[config.mk]
export PLATFORM = ihp-sg13g2
export DESIGN_NAME = mod_shiftmix
export DESIGN_NICKNAME = d
export VERILOG_FILES = /design/src/rtl/aes_pkg.sv /design/src/rtl/mod_mixcol.sv /design/src/rtl/mod_shiftmix.sv
export SDC_FILE = /design/constraint.sdc
export NUM_CORES = 1
export LEC_CHECK = 0
export BUFFER_PORTS_ARGS = -buffer_cell sg13g2_buf_2
export CORE_AREA = 18 18 363 366
export DETAILED_ROUTE_END_ITERATION = 12
export DIE_AREA = 0 0 381 384
export HOLD_SLACK_MARGIN = 0.08
export SLEW_MARGIN = 40
export SYNTH_ARGS = -nofsm -noshare
export SYNTH_HDL_FRONTEND = slang
export SYNTH_SLANG_ARGS = --single-unit
export TNS_END_PERCENT = 5
[constraint.sdc]
create_clock -name clk -period 1.75 [get_ports clk]
set_input_delay 0.175 -clock clk [delete_from_list [all_inputs] [get_ports clk]]
set_output_delay 0.175 -clock clk [all_outputs]
set_load 0.01 [all_outputs]
[src/rtl/aes_pkg.sv]
// Shared AES round-stage types, FSM encoding and GF(2^8) / byte-index helpers.
package aes_pkg;

  localparam int unsigned STATE_W = 128;
  localparam int unsigned COL_BITS = 32;
  localparam int unsigned NBYTES = 16;

  typedef logic [7:0]          byte_t;
  typedef logic [COL_BITS-1:0] col_t;
  typedef logic [STATE_W-1:0]  state_t;

  typedef enum logic [1:0] {
    IDLE = 2'd0,
    MIX  = 2'd1,
    ADD  = 2'd2,
    DONE = 2'd3
  } fsm_t;

  localparam byte_t AES_POLY = 8'h1B;

  function automatic byte_t xtime(input byte_t b);
    return {b[6:0], 1'b0} ^ (b[7] ? AES_POLY : 8'h00);
  endfunction

  // MSB position of byte idx; byte 0 sits in the top bits of the state.
  function automatic int unsigned byte_msb(input int unsigned idx);
    return STATE_W - 1 - 8 * idx;
  endfunction

  // ShiftRows source: output row r, col c takes input row r, col (c+r)%4.
  function automatic int unsigned sr_src(input int unsigned idx);
    int unsigned row;
    int unsigned col;
    row = idx % 4;
    col = idx / 4;
    return 4 * ((col + row) % 4) + row;
  endfunction

endpackage

[src/rtl/mod_mixcol.sv]
// Combinational single-column MixColumns over GF(2^8) with poly 0x11B.
module mod_mixcol
  import aes_pkg::*;
(
  input  col_t column,
  output col_t mixed_c
);

  byte_t b0, b1, b2, b3;
  byte_t x0, x1, x2, x3;

  assign b0 = column[31:24];
  assign b1 = column[23:16];
  assign b2 = column[15:8];
  assign b3 = column[7:0];

  assign x0 = xtime(b0);
  assign x1 = xtime(b1);
  assign x2 = xtime(b2);
  assign x3 = xtime(b3);

  // 3*b is xtime(b)^b, so each row is a sum of doubled and plain terms.
  assign mixed_c[31:24] = x0 ^ (x1 ^ b1) ^ b2 ^ b3;
  assign mixed_c[23:16] = b0 ^ x1 ^ (x2 ^ b2) ^ b3;
  assign mixed_c[15:8]  = b0 ^ b1 ^ x2 ^ (x3 ^ b3);
  assign mixed_c[7:0]   = (x0 ^ b0) ^ b1 ^ b2 ^ x3;

endmodule

[src/rtl/mod_shiftmix.sv]
// AES round stage after SubBytes: ShiftRows, column-serial MixColumns, AddRoundKey.
// Define MASK_STRIP_EN to remove the uniform byte mask val during AddRoundKey.
module mod_shiftmix
  import aes_pkg::*;
#(
  parameter int unsigned NCOL = 4
) (
  input  logic         clk,
  input  logic         rst_n,
  input  logic         in_valid,
  output logic         in_ready,
  input  logic [127:0] data,
  input  logic [127:0] round_key,
  input  logic         last_round,
  input  logic [7:0]   val,
  output logic         out_valid,
  input  logic         out_ready,
  output logic [127:0] s_data_out
);

  localparam int unsigned COL_W = (NCOL > 1) ? $clog2(NCOL) : 1;

`ifdef MASK_STRIP_EN
  localparam bit MASK_STRIP = 1'b1;
`else
  localparam bit MASK_STRIP = 1'b0;
`endif

  fsm_t             fsm_q, fsm_d;
  logic [COL_W-1:0] col_q, col_d;
  state_t           state_q, state_d;
  state_t           key_q, key_d;
  logic             last_q, last_d;
  byte_t            val_q, val_d;
  logic             out_valid_q, out_valid_d;
  state_t           out_q, out_d;

  state_t           sr_c;
  state_t           unmask_c;
  col_t             mix_in_c;
  col_t             mix_out_c;

  // ShiftRows on the incoming SubBytes result.
  always_comb begin
    sr_c = '0;
    for (int unsigned i = 0; i < NBYTES; i++) begin
      sr_c[byte_msb(i) -: 8] = data[byte_msb(sr_src(i)) -: 8];
    end
  end

  always_comb begin
    mix_in_c = '0;
    for (int unsigned c = 0; c < NCOL; c++) begin
      if (col_q == COL_W'(c)) mix_in_c = state_q[STATE_W - 1 - COL_BITS * c -: COL_BITS];
    end
  end

  mod_mixcol u_mixcol (
    .column  (mix_in_c),
    .mixed_c (mix_out_c)
  );

  assign unmask_c = MASK_STRIP ? {NBYTES{val_q}} : '0;

  // Next-state and datapath update.
  always_comb begin
    fsm_d       = fsm_q;
    col_d       = col_q;
    state_d     = state_q;
    key_d       = key_q;
    last_d      = last_q;
    val_d       = val_q;
    out_valid_d = out_valid_q;
    out_d       = out_q;
    case (fsm_q)
      IDLE: begin
        if (in_valid) begin
          state_d = sr_c;
          key_d   = round_key;
          last_d  = last_round;
          val_d   = val;
          col_d   = '0;
          fsm_d   = MIX;
        end
      end
      MIX: begin
        // Final round still spends the column cycles so latency stays constant.
        for (int unsigned c = 0; c < NCOL; c++) begin
          if (col_q == COL_W'(c)) begin
            state_d[STATE_W - 1 - COL_BITS * c -: COL_BITS] = last_q ? mix_in_c : mix_out_c;
          end
        end
        col_d = col_q + COL_W'(1);
        if (col_q == COL_W'(NCOL - 1)) fsm_d = ADD;
      end
      ADD: begin
        state_d     = state_q ^ key_q ^ unmask_c;
        out_d       = state_q ^ key_q ^ unmask_c;
        out_valid_d = 1'b1;
        fsm_d       = DONE;
      end
      DONE: begin
        if (out_ready) begin
          out_valid_d = 1'b0;
          fsm_d       = IDLE;
        end
      end
      default: fsm_d = IDLE;
    endcase
  end

  always_ff @(posedge clk) begin
    if (!rst_n) begin
      fsm_q       <= IDLE;
      col_q       <= '0;
      state_q     <= '0;
      key_q       <= '0;
      last_q      <= 1'b0;
      val_q       <= '0;
      out_valid_q <= 1'b0;
      out_q       <= '0;
    end else begin
      fsm_q       <= fsm_d;
      col_q       <= col_d;
      state_q     <= state_d;
      key_q       <= key_d;
      last_q      <= last_d;
      val_q       <= val_d;
      out_valid_q <= out_valid_d;
      out_q       <= out_d;
    end
  end

  assign in_ready   = rst_n && (fsm_q == IDLE);
  assign out_valid  = out_valid_q;
  assign s_data_out = out_q;

endmodule

==> results by group, run 1 <==
STA
  – Max-slew violation total from the final report: 0
  – Number of failing setup endpoints in the final timing report: 1
  – Max_slew headroom: 84.7%
  – Fmax achieved: 0.562 GHz
  – Clk_skew: 0.00680 ns
  – Final critical-path required period: 1.78 ns
  – Crit share post-route: 102%
  – Actual slew at the worst max-slew pin: 0.384 ns
  – Slack of the critical path: -0.0304 ns
  – Hold Worst Slack: 0.118 ns
  – Sum Neg Setup Slack: -0.0304 ns
  – Total count of hold-check failures in the final report: 0
  – Pins over their fanout limit: 0
  – RSZ-0062 raised after global routing: yes

Global route
  – Vias in the first global route: 22,676
  – Number of antenna violations at the first check in global routing: 1
  – Remaining Overflow, GRT: 0
  – Total global-route track usage: 11.2%
  – Wire length of the first global-routing pass: 183,000 um
  – Maximum number of pins on one net before global-route repair: 9

Floorplanning
  – Number of placement rows: 91
  – Core region area: 119,000 um2
  – Horizontal extent of the die: 381 um
  – Starting density of the core: 34.9%
  – Tap Count: 0
  – Number of I/O pins: 399
  – Die outline area: 146,000 um2
  – Die Height: 384 um

Worst hold path
  – Cells on Worst Hold Path: 3
  – Worst min-delay path category: in2reg
  – Launch point of the worst hold path: round_key[117]
  – Hold endpoint: key_q[117]$_SDFFE_PN0P_

Clock tree
  – CTS Buffer Depth: 3
  – TritonCTS buffer count: 58
  – TritonCTS clock tree: done
  – Reg clk slew, reported paths: 0.03 ns
  – Sink count of the clock tree: 390
  – H-tree depth: 3
  – Root buffer cell: sg13g2_buf_16
  – Clock insertion delay at the later pin of the skew report: 0.30 ns

Logic synthesis
  – Count of unique library cells instantiated by Yosys: 25
  – Total of flip-flops plus latches after synthesis: 390
  – Cell taking the most area after synthesis: sg13g2_dfrbpq_1
  – Prevailing post-synth register cell: sg13g2_dfrbpq_1
  – Number of warnings issued by yosys: 1
  – Portion of the post-synthesis area used by sequential elements: 46.2%
  – Top-count cell post-synth: sg13g2_a21oi_1
  – Portion of synthesized cell area occupied by the leading cell type: 46.2%
  – Leading cell types by count after synthesis: 448 x sg13g2_a21oi_1, 390 x sg13g2_dfrbpq_1, 263 x sg13g2_nand2_1
  – Top post-synthesis cells by area: sg13g2_dfrbpq_1 46%, sg13g2_a21oi_1 9.8%, sg13g2_xnor2_1 6.2%, sg13g2_o21ai_1 4.9%, sg13g2_nand2_1 4.6%
  – Instance count of the mapped netlist: 2,609
  – Synthesized area per cell: 15.8 um2
  – Cell Area, Synth: 41,300 um2

Finish
  – Share of post-route cells with drive strength above 1: 15.6%
  – Total number of nets in the final design: 4,094
  – Number of antenna cells inserted: 0
  – Summed area of non-filler cells in the final layout: 55,300 um2
  – Synthesis-to-layout area growth: 33.7%

Place
  – Global placer's final weighted congestion: 0.574
  – Pre-CTS setup slack: -0.0237 ns
  – Buffers added on ports: 390
  – Placed inst area: 49,600 um2
  – Final HPWL DP: 110,000 um

Flow run
  – Max-cap violations: 0

Run status
  – Result of the run: finished with violations
  – Failing checks: setup timing

Setup path
  – Biggest fanout along the worst timing path: 7
  – Worst setup path class: reg2reg
  – Worst endpoint required time: 1.92 ns
  – Reg2reg start: col_q[1]$_SDFFE_PN0P_
  – Crit Reg-Reg Endpoint: state_q[29]$_SDFFE_PN0P_
  – Reg-to-reg setup timing slack: -0.03 ns
  – Type of origin of the critical path: flip-flop
  – Endpoint type of the worst setup path: flip-flop
  – Number of cell instances on the worst register-to-register path: 10
  – Critical Path AT: 1.95 ns

Detailed routing
  – Vias per cell: 5.93
  – Detail-routed net length per standard cell: 34.1 um
  – Total Routed Length: 131,000 um
  – DRC violation total after the first TritonRoute iteration: 1,608
  – DRC: 0
  – DR vias: 22,715
  – Residual antenna-violating net count after detailed routing: 0
  – Drt first pass iters: 5

Power
  – Total power: 0.0276 W
  – Peak supply drop: 0.00818 V
  – Total power density per cell area: 499 nW/um2
  – Leakage power: 4280 nW
## per-layer routing
metal / GRT usage [%] / routed length, um
Metal5: 0 / 321
Metal4: 0.540 / 6840
Metal3: 18.8 / 60200
Metal2: 26.1 / 63300
## power breakdown
group          internal, W  switching (W)
Combinational      0.00261        0.00335
Clock              0.00540        0.00285
Sequential          0.0129       0.000542
## layout make-up
cell class / count / area [um2]
inverter: 29 / 158
clock buffer: 65 / 2950
sequential: 390 / 19100
timing repair buffer: 1062 / 10600
fill: 7108 / 63300
tie: 390 / 2830
clock inverter: 1 / 7.26
multi-input combinational: 1894 / 19600
## cells by family (layout without fill, tap and decap cells)
kind of cell	Yosys count	count (layout)	synth area share, %
compound gates	786	786	18.4
simple gates	784	784	15.4
flops	390	390	46.2
buf+inv	324	1157	6.28
xor+xnor	237	237	8.32
mux	87	87	5.36
other cells	1	390	0.0176
## worst max-delay path by stage
stage / startpoint / end / slack [ns] / depth (start not counted)
floorplan: col_q[1]$_SDFFE_PN0P_ / state_q[82]$_SDFFE_PN0P_ / 0.25 / 9
global placement: col_q[1]$_SDFFE_PN0P_ / state_q[41]$_SDFFE_PN0P_ / -0.002 / 9
detailed placement: col_q[1]$_SDFFE_PN0P_ / state_q[41]$_SDFFE_PN0P_ / -0.02 / 9
CTS: fsm_q[1]$_SDFFE_PN0P_ / in_ready / 0.004 / 6
global route: col_q[1]$_SDFFE_PN0P_ / state_q[29]$_SDFFE_PN0P_ / -0.04 / 10
finish: col_q[1]$_SDFFE_PN0P_ / state_q[29]$_SDFFE_PN0P_ / -0.03 / 10
## repair_timing
item	in CTS	in global routing
endpoints found under the hold margin	154	1
gates cloned	0	0
pin swaps	2	24
gates resized for setup	4	14
hold buffers	154	1
setup buffers	0	16
endpoints found under the setup margin	9	76
## state kept, by name, summed over array words and instances (netlist names)
signal and flops:
key_q 128, s_data_out 128, state_q 128, col_q 2
fsm_q 2, last_q 1, out_valid 1
## worst max-delay path, cell delays in order (launching register included)
cell and delay, ns:
sg13g2_dfrbpq_2 0.23, sg13g2_buf_8 0.11, sg13g2_buf_1 0.09, sg13g2_mux4_1 0.20, sg13g2_xnor2_1 0.17, sg13g2_xnor2_1 0.14, sg13g2_xnor2_1 0.11, sg13g2_buf_2 0.11
sg13g2_buf_2 0.10, sg13g2_o21ai_1 0.26, sg13g2_a21oi_1 0.12
## layout by cell type (no fill, tap or decap), drive strengths merged
cell / instances
buf: 972
a21oi: 448
tiehi: 390
dfrbpq: 390
nand2: 263
nor2: 236
o21ai: 224
xnor2: 176
dlygate4sd3: 155
nand3: 130
a221oi: 68
xor2: 61
nor3: 56
mux2: 55
nand2b: 49
and3: 46
a22oi: 35
mux4: 32
inv: 30
a21o: 11
and2: 2
or2: 2
## metrics by stage
step           instances  util [%]
5_1_grt             3831      46.6
3_5_place_dp        3594      41.9
6_report            3831      46.6
4_1_cts             3814      46.5
3_3_place_gp        3593      41.9
2_1_floorplan       2998         -
No activity file was read; power rests on OpenSTA's default activity.
==> inputs of run 2 (changes only) <==
==> constraint.sdc (replaced) <==
create_clock -name clk -period 1.99 [get_ports clk]
set_input_delay 0.199 -clock clk [delete_from_list [all_inputs] [get_ports clk]]
set_output_delay 0.199 -clock clk [all_outputs]
set_load 0.01 [all_outputs]
==> results by group, run 2 (synthesized netlist as in run 1, its figures left out) <==
Setup path
  – Worst endpoint required time: 2.15 ns
  – Reg2reg start: col_q[1]$_SDFFE_PN0P_
  – Largest stage delay, worst path: 0.25 ns
  – Endpoint type of the worst setup path: flip-flop
  – Worst setup path class: reg2reg
  – Crit path max-delay cell type: sg13g2_a21o_1
  – Critical Path AT: 2.08 ns
  – Delay-heaviest family, CP: buffers and inverters
  – Number of cell instances on the worst register-to-register path: 10
  – Worst-path cell chain: buf_4 > buf_8 > buf_1 > mux4_1 > buf_1 > xnor2_1 > xnor2_1 > xnor2_1 > a21o_1 > a21oi_1
  – Buf/Inv on CP: 4
  – Cell with the most instances on the worst path: sg13g2_xnor2_1
  – CP Depth: 10
  – Type of origin of the critical path: flip-flop
  – End point of the critical path: state_q[60]$_SDFFE_PN0P_
  – Reg-to-reg setup timing slack: 0.08 ns
  – Biggest fanout along the worst timing path: 8
  – Crit Reg-Reg Endpoint: state_q[60]$_SDFFE_PN0P_
  – CP Launch Point: col_q[1]$_SDFFE_PN0P_

Worst hold path
  – Launch point of the worst hold path: last_round
  – Worst min-delay path category: in2reg

STA
  – Clk_skew: 0.00797 ns
  – Slack of the critical path: 0.0761 ns
  – Number of failing setup endpoints in the final timing report: 0
  – Final critical-path required period: 1.91 ns
  – Total count of hold-check failures in the final report: 0
  – Pins over their fanout limit: 0
  – Sum Neg Setup Slack: 0 ns
  – Fmax achieved: 0.522 GHz
  – RSZ-0062 raised after global routing: yes
  – Crit share post-route: 96.2%
  – Max-slew violation total from the final report: 0
  – Max_slew headroom: 78.5%
  – Actual slew at the worst max-slew pin: 0.538 ns

Run status
  – Result of the run: finished clean

Detailed routing
  – DRC: 0
  – Drt first pass iters: 5
  – Vias per cell: 6.01
  – DRC violation total after the first TritonRoute iteration: 1,515
  – Residual antenna-violating net count after detailed routing: 0
  – DR vias: 22,032
  – Detail-routed net length per standard cell: 35.4 um
  – Total Routed Length: 130,000 um

Floorplanning
  – Number of placement rows: 91
  – Die outline area: 146,000 um2
  – Tap Count: 0
  – Die Height: 384 um
  – Number of I/O pins: 399
  – Starting density of the core: 34.9%
  – Core region area: 119,000 um2
  – Horizontal extent of the die: 381 um

Place
  – Pre-CTS setup slack: 0.118 ns
  – Global placer's final weighted congestion: 0.575
  – Final HPWL DP: 109,000 um
  – Buffers added on ports: 390

Global route
  – Vias in the first global route: 22,149
  – Number of antenna violations at the first check in global routing: 0
  – Remaining Overflow, GRT: 0
  – Total global-route track usage: 11.1%
  – Maximum number of pins on one net before global-route repair: 9
  – Wire length of the first global-routing pass: 181,000 um

Finish
  – Share of post-route cells with drive strength above 1: 13.7%
  – Most common cell after layout, fill and taps aside: sg13g2_a21oi_1
  – Total number of nets in the final design: 3,926
  – Number of antenna cells inserted: 0
  – Leading cell types in the layout, fill and taps excluded: 448 x sg13g2_a21oi_1, 416 x sg13g2_buf_2, 390 x sg13g2_tiehi, 389 x sg13g2_dfrbpq_1, 353 x sg13g2_buf_1
  – Synthesis-to-layout area growth: 28.4%

Clock tree
  – CTS Buffer Depth: 3
  – TritonCTS clock tree: done
  – H-tree depth: 3
  – Sink count of the clock tree: 390
  – Reg clk slew, reported paths: 0.03 ns
  – Root buffer cell: sg13g2_buf_16
  – TritonCTS buffer count: 58
  – Clock insertion delay at the later pin of the skew report: 0.30 ns

Power
  – Logic gate share of total power: 19.6%
  – Peak supply drop: 0.00722 V
  – Fraction of power spent switching nets: 24.5%
  – Fraction of power consumed by the clock network: 30.6%
  – Total power density per cell area: 447 nW/um2
  – Part of the power in registers: 49.8%
  – Leakage power: 4380 nW
  – Internal Power: 0.0179 W
  – Net Sw Power: 0.00582 W

Flow run
  – Max-cap violations: 0
-- run 2: tightest hold or removal path, delay by kind of cell --
family	cells	cell delay, ns
AND/OR/NAND/NOR	1	0.06
AO/OA/AOI/OAI	1	0.07
buffers and inverters	1	0.06
-- run 2: layer usage --
layer / GRT usage [%] / routed length, um
Metal5: 0 / 83
Metal2: 25.9 / 63400
Metal4: 0.314 / 6050
Metal3: 18.8 / 60100
-- run 2: how the worst min path moves through the flow --
stage | endpoint | slack, ns | cells after the start
after detailed placement | s_data_out[41]$_SDFFE_PN0P_ | 0.28 | 2
after global routing | key_q[58]$_SDFFE_PN0P_ | 0.09 | 3
after CTS | state_q[53]$_SDFFE_PN0P_ | 0.08 | 3
final | last_q$_SDFFE_PN0P_ | 0.12 | 3
after global placement | s_data_out[46]$_SDFFE_PN0P_ | 0.28 | 2
after floorplan | key_q[100]$_SDFFE_PN0P_ | 0.29 | 2
-- run 2: area by class of cell --
type,count,area [um2]
flip-flops and latches,390,19100
repair buffers,894,8420
clock buffers,65,2950
inverters,29,158
multi-input cells,1894,19600
fillers,7216,65400
tie cells,390,2830
clock inverters,1,7.26
-- run 2: timing repair --
action	CTS	global route
endpoints found under the setup margin	0	7
gates resized for setup	0	2
hold endpoints to repair	105	1
hold buffers	105	1
setup buffers	0	2
-- run 2: power by group through the flow --
stage	Combinational (W)	Clock, W	Sequential (W)
finish	0.00465	0.00727	0.0118
global route	0.00499	0.00753	0.0118
CTS	0.00452	0.00726	0.0118
detailed placement	0.00436	0	0.0119
global placement	0.00432	0	0.0119
floorplan	0.00292	0	0.0116
-- run 2: metrics by stage --
| step | hold WS [ns] | cells | instance area (um2) | utilization (%) | power, W |
|---|---|---|---|---|---|
| 6_report | 0.125 | 3663 | 53100 | 44.8 | 0.0237 |
| 5_1_grt | 0.0860 | 3663 | 53100 | 44.8 | 0.0244 |
| 4_1_cts | 0.0801 | 3660 | 53100 | 44.8 | 0.0236 |
| 3_5_place_dp | 0.283 | 3489 | 48400 | 40.8 | 0.0162 |
| 3_3_place_gp | 0.282 | 3489 | 48400 | 40.8 | 0.0162 |
| 2_1_floorplan | 0.286 | 2998 | 44200 | - | 0.0145 |
==> inputs of run 3 (changes only) <==
--- a/config.mk
+++ b/config.mk
@@ -6,10 +6,11 @@
 export NUM_CORES = 1
 export LEC_CHECK = 0
 export BUFFER_PORTS_ARGS = -buffer_cell sg13g2_buf_2
-export CORE_AREA = 18 18 363 366
+export CORE_AREA = 18 18 296 299
 export DETAILED_ROUTE_END_ITERATION = 12
-export DIE_AREA = 0 0 381 384
+export DIE_AREA = 0 0 314 317
 export HOLD_SLACK_MARGIN = 0.08
+export PLACE_DENSITY = 0.78
 export SLEW_MARGIN = 40
 export SYNTH_ARGS = -nofsm -noshare
 export SYNTH_HDL_FRONTEND = slang
==> results by group, run 3 (synthesized netlist as in run 1, its figures left out) <==
Power
  – Total power: 0.0236 W
  – Part of the power in registers: 50.0%
  – Fraction of power spent switching nets: 24.2%
  – Internal Power: 0.0179 W
  – Fraction of power consumed by the clock network: 30.5%
  – Peak supply drop: 0.0144 V
  – Leakage power: 1880 nW
  – Total power density per cell area: 445 nW/um2
  – Logic gate share of total power: 19.6%
  – Net Sw Power: 0.00570 W

Global route
  – Wire length of the first global-routing pass: 174,000 um
  – Vias in the first global route: 22,304
  – Remaining Overflow, GRT: 0
  – Maximum number of pins on one net before global-route repair: 9
  – Total global-route track usage: 15.3%
  – Number of antenna violations at the first check in global routing: 0

Finish
  – Area of combinational cells with multiple inputs: 19,600 um2
  – Final Instance Count excl. Fillers: 3,658
  – Share of post-route cells with drive strength above 1: 13.8%
  – End-of-flow core utilization: 68.4%
  – Number of antenna cells inserted: 0
  – Leading cell types in the layout, fill and taps excluded: 448 x sg13g2_a21oi_1, 423 x sg13g2_buf_2, 390 x sg13g2_dfrbpq_1, 390 x sg13g2_tiehi, 343 x sg13g2_buf_1
  – Synthesis-to-layout area growth: 28.3%
  – Total number of nets in the final design: 3,921
  – Fill cell instance count of the final layout: 3,694
  – Area used by sequential logic in the layout: 19,100 um2
  – Most common cell after layout, fill and taps aside: sg13g2_a21oi_1

Floorplanning
  – Die Height: 317 um
  – Number of I/O pins: 399
  – Number of placement rows: 74
  – Starting density of the core: 53.3%
  – Die outline area: 99,500 um2
  – Tap Count: 0
  – Horizontal extent of the die: 314 um
  – Core region area: 77,600 um2

Setup path
  – Biggest fanout along the worst timing path: 8
  – Number of cell instances on the worst register-to-register path: 9
  – Reg2reg start: col_q[1]$_SDFFE_PN0P_
  – Endpoint type of the worst setup path: flip-flop
  – Critical Path AT: 2.11 ns
  – Crit Reg-Reg Endpoint: state_q[29]$_SDFFE_PN0P_
  – Reg-to-reg setup timing slack: 0.03 ns
  – Worst endpoint required time: 2.14 ns
  – Worst setup path class: reg2reg
  – Type of origin of the critical path: flip-flop

Detailed routing
  – Total Routed Length: 120,000 um
  – Routed wl Metal4: 11,100 um
  – DRC violation total after the first TritonRoute iteration: 1,944
  – Vias per cell: 6.35
  – DR vias: 23,217
  – Metal3 layer wire length in the routed design: 53,700 um
  – DRT Metal2 WL: 55,100 um
  – DRC: 0
  – Residual antenna-violating net count after detailed routing: 0
  – Drt first pass iters: 5
  – Detail-routed net length per standard cell: 32.9 um

Place
  – Cell total after placement: 3,482
  – Buffers added on ports: 390
  – Global placer's final weighted congestion: 0.615
  – Final HPWL DP: 98,700 um

Clock tree
  – TritonCTS buffer count: 58
  – TritonCTS clock tree: done
  – H-tree depth: 3
  – Reg clk slew, reported paths: 0.03 ns
  – Root buffer cell: sg13g2_buf_16
  – Clock insertion delay at the later pin of the skew report: 0.29 ns
  – CTS Buffer Depth: 3
  – Sink count of the clock tree: 390

STA
  – Fmax achieved: 0.510 GHz
  – Max-slew violation total from the final report: 0
  – Crit share post-route: 98.5%
  – Final critical-path required period: 1.96 ns
  – Max_slew headroom: 80.3%
  – Actual slew at the worst max-slew pin: 0.493 ns
  – Number of failing setup endpoints in the final timing report: 0
  – Clk_skew: 0.0104 ns
  – RSZ-0062 raised after global routing: yes
  – Pins over their fanout limit: 0
  – Hold Worst Slack: 0.115 ns
  – Total count of hold-check failures in the final report: 0
  – Sum Neg Setup Slack: 0 ns

Worst hold path
  – Cells on Worst Hold Path: 3
  – Hold endpoint: key_q[121]$_SDFFE_PN0P_
  – Launch point of the worst hold path: round_key[121]
  – Worst min-delay path category: in2reg

Run status
  – Result of the run: finished clean

Flow run
  – Max-cap violations: 0
-- run 3: cell types whose count changed in the layout (fill, tap and decap cells not counted), sizes merged --
cell,previous run,this run
dlygate4sd3,106,107
buf,853,847
-- run 3: worst max-delay path by stage --
| stage | start | end | slack (ns) | cells after the start |
|---|---|---|---|---|
| after floorplan | col_q[1]$_SDFFE_PN0P_ | state_q[82]$_SDFFE_PN0P_ | 0.49 | 9 |
| after global placement | col_q[0]$_SDFFE_PN0P_ | state_q[89]$_SDFFE_PN0P_ | 0.19 | 8 |
| after detailed placement | col_q[0]$_SDFFE_PN0P_ | state_q[69]$_SDFFE_PN0P_ | 0.04 | 8 |
| after CTS | col_q[0]$_SDFFE_PN0P_ | state_q[69]$_SDFFE_PN0P_ | 0.03 | 8 |
| after global routing | col_q[1]$_SDFFE_PN0P_ | state_q[29]$_SDFFE_PN0P_ | -0.08 | 9 |
| final | col_q[1]$_SDFFE_PN0P_ | state_q[29]$_SDFFE_PN0P_ | 0.03 | 9 |
-- run 3: what timing repair did --
| action | in CTS | in global routing |
|---|---|---|
| setup endpoints to repair | 0 | 17 |
| endpoints found under the hold margin | 104 | 3 |
| gates resized for setup | 0 | 1 |
| setup buffers | 0 | 3 |
| hold buffers | 104 | 3 |
-- run 3: area by class of cell --
cell class,count,share of cell area [%]
Multi-Input combinational cell,1894,37.0
Tie cell,390,5.33
Clock buffer,65,5.56
Timing Repair Buffer,889,15.8
Clock inverter,1,0.0137
Inverter,29,0.298
Sequential cell,390,36.0
-- run 3: per-layer routing --
layer	up-vias	part of all wire [%]	global-route usage, %
Metal1	11067	-	-
Metal2	10717	46	36.3
Metal3	1372	45	24.5
Metal4	61	9.2	1.44
Metal5	-	0.34	0.0310
-- run 3: through the flow --
stage	cell area, um2	setup slack [ns]
2_1_floorplan	44200	0.490
3_3_place_gp	48300	0.193
3_5_place_dp	48300	0.0423
4_1_cts	53000	0.0316
5_1_grt	53100	-0.0842
6_report	53100	0.0292
-- run 3: power groups by stage --
stage / combinational [W] / clock (W) / sequential [W]
final: 0.00461 / 0.00718 / 0.0118
after floorplan: 0.00292 / 0 / 0.0116
after global placement: 0.00412 / 0 / 0.0118
after detailed placement: 0.00424 / 0 / 0.0119
after global routing: 0.00491 / 0.00745 / 0.0118
after CTS: 0.00441 / 0.00717 / 0.0118
-- run 3: critical path, cell delays in order, from the launching register on --
cell,delay (ns)
sg13g2_dfrbpq_1,0.18
sg13g2_buf_2,0.16
sg13g2_buf_2,0.18
sg13g2_mux4_1,0.25
sg13g2_xnor2_1,0.22
sg13g2_xnor2_1,0.15
sg13g2_xnor2_1,0.18
sg13g2_buf_1,0.14
sg13g2_o21ai_1,0.22
sg13g2_a21oi_1,0.14
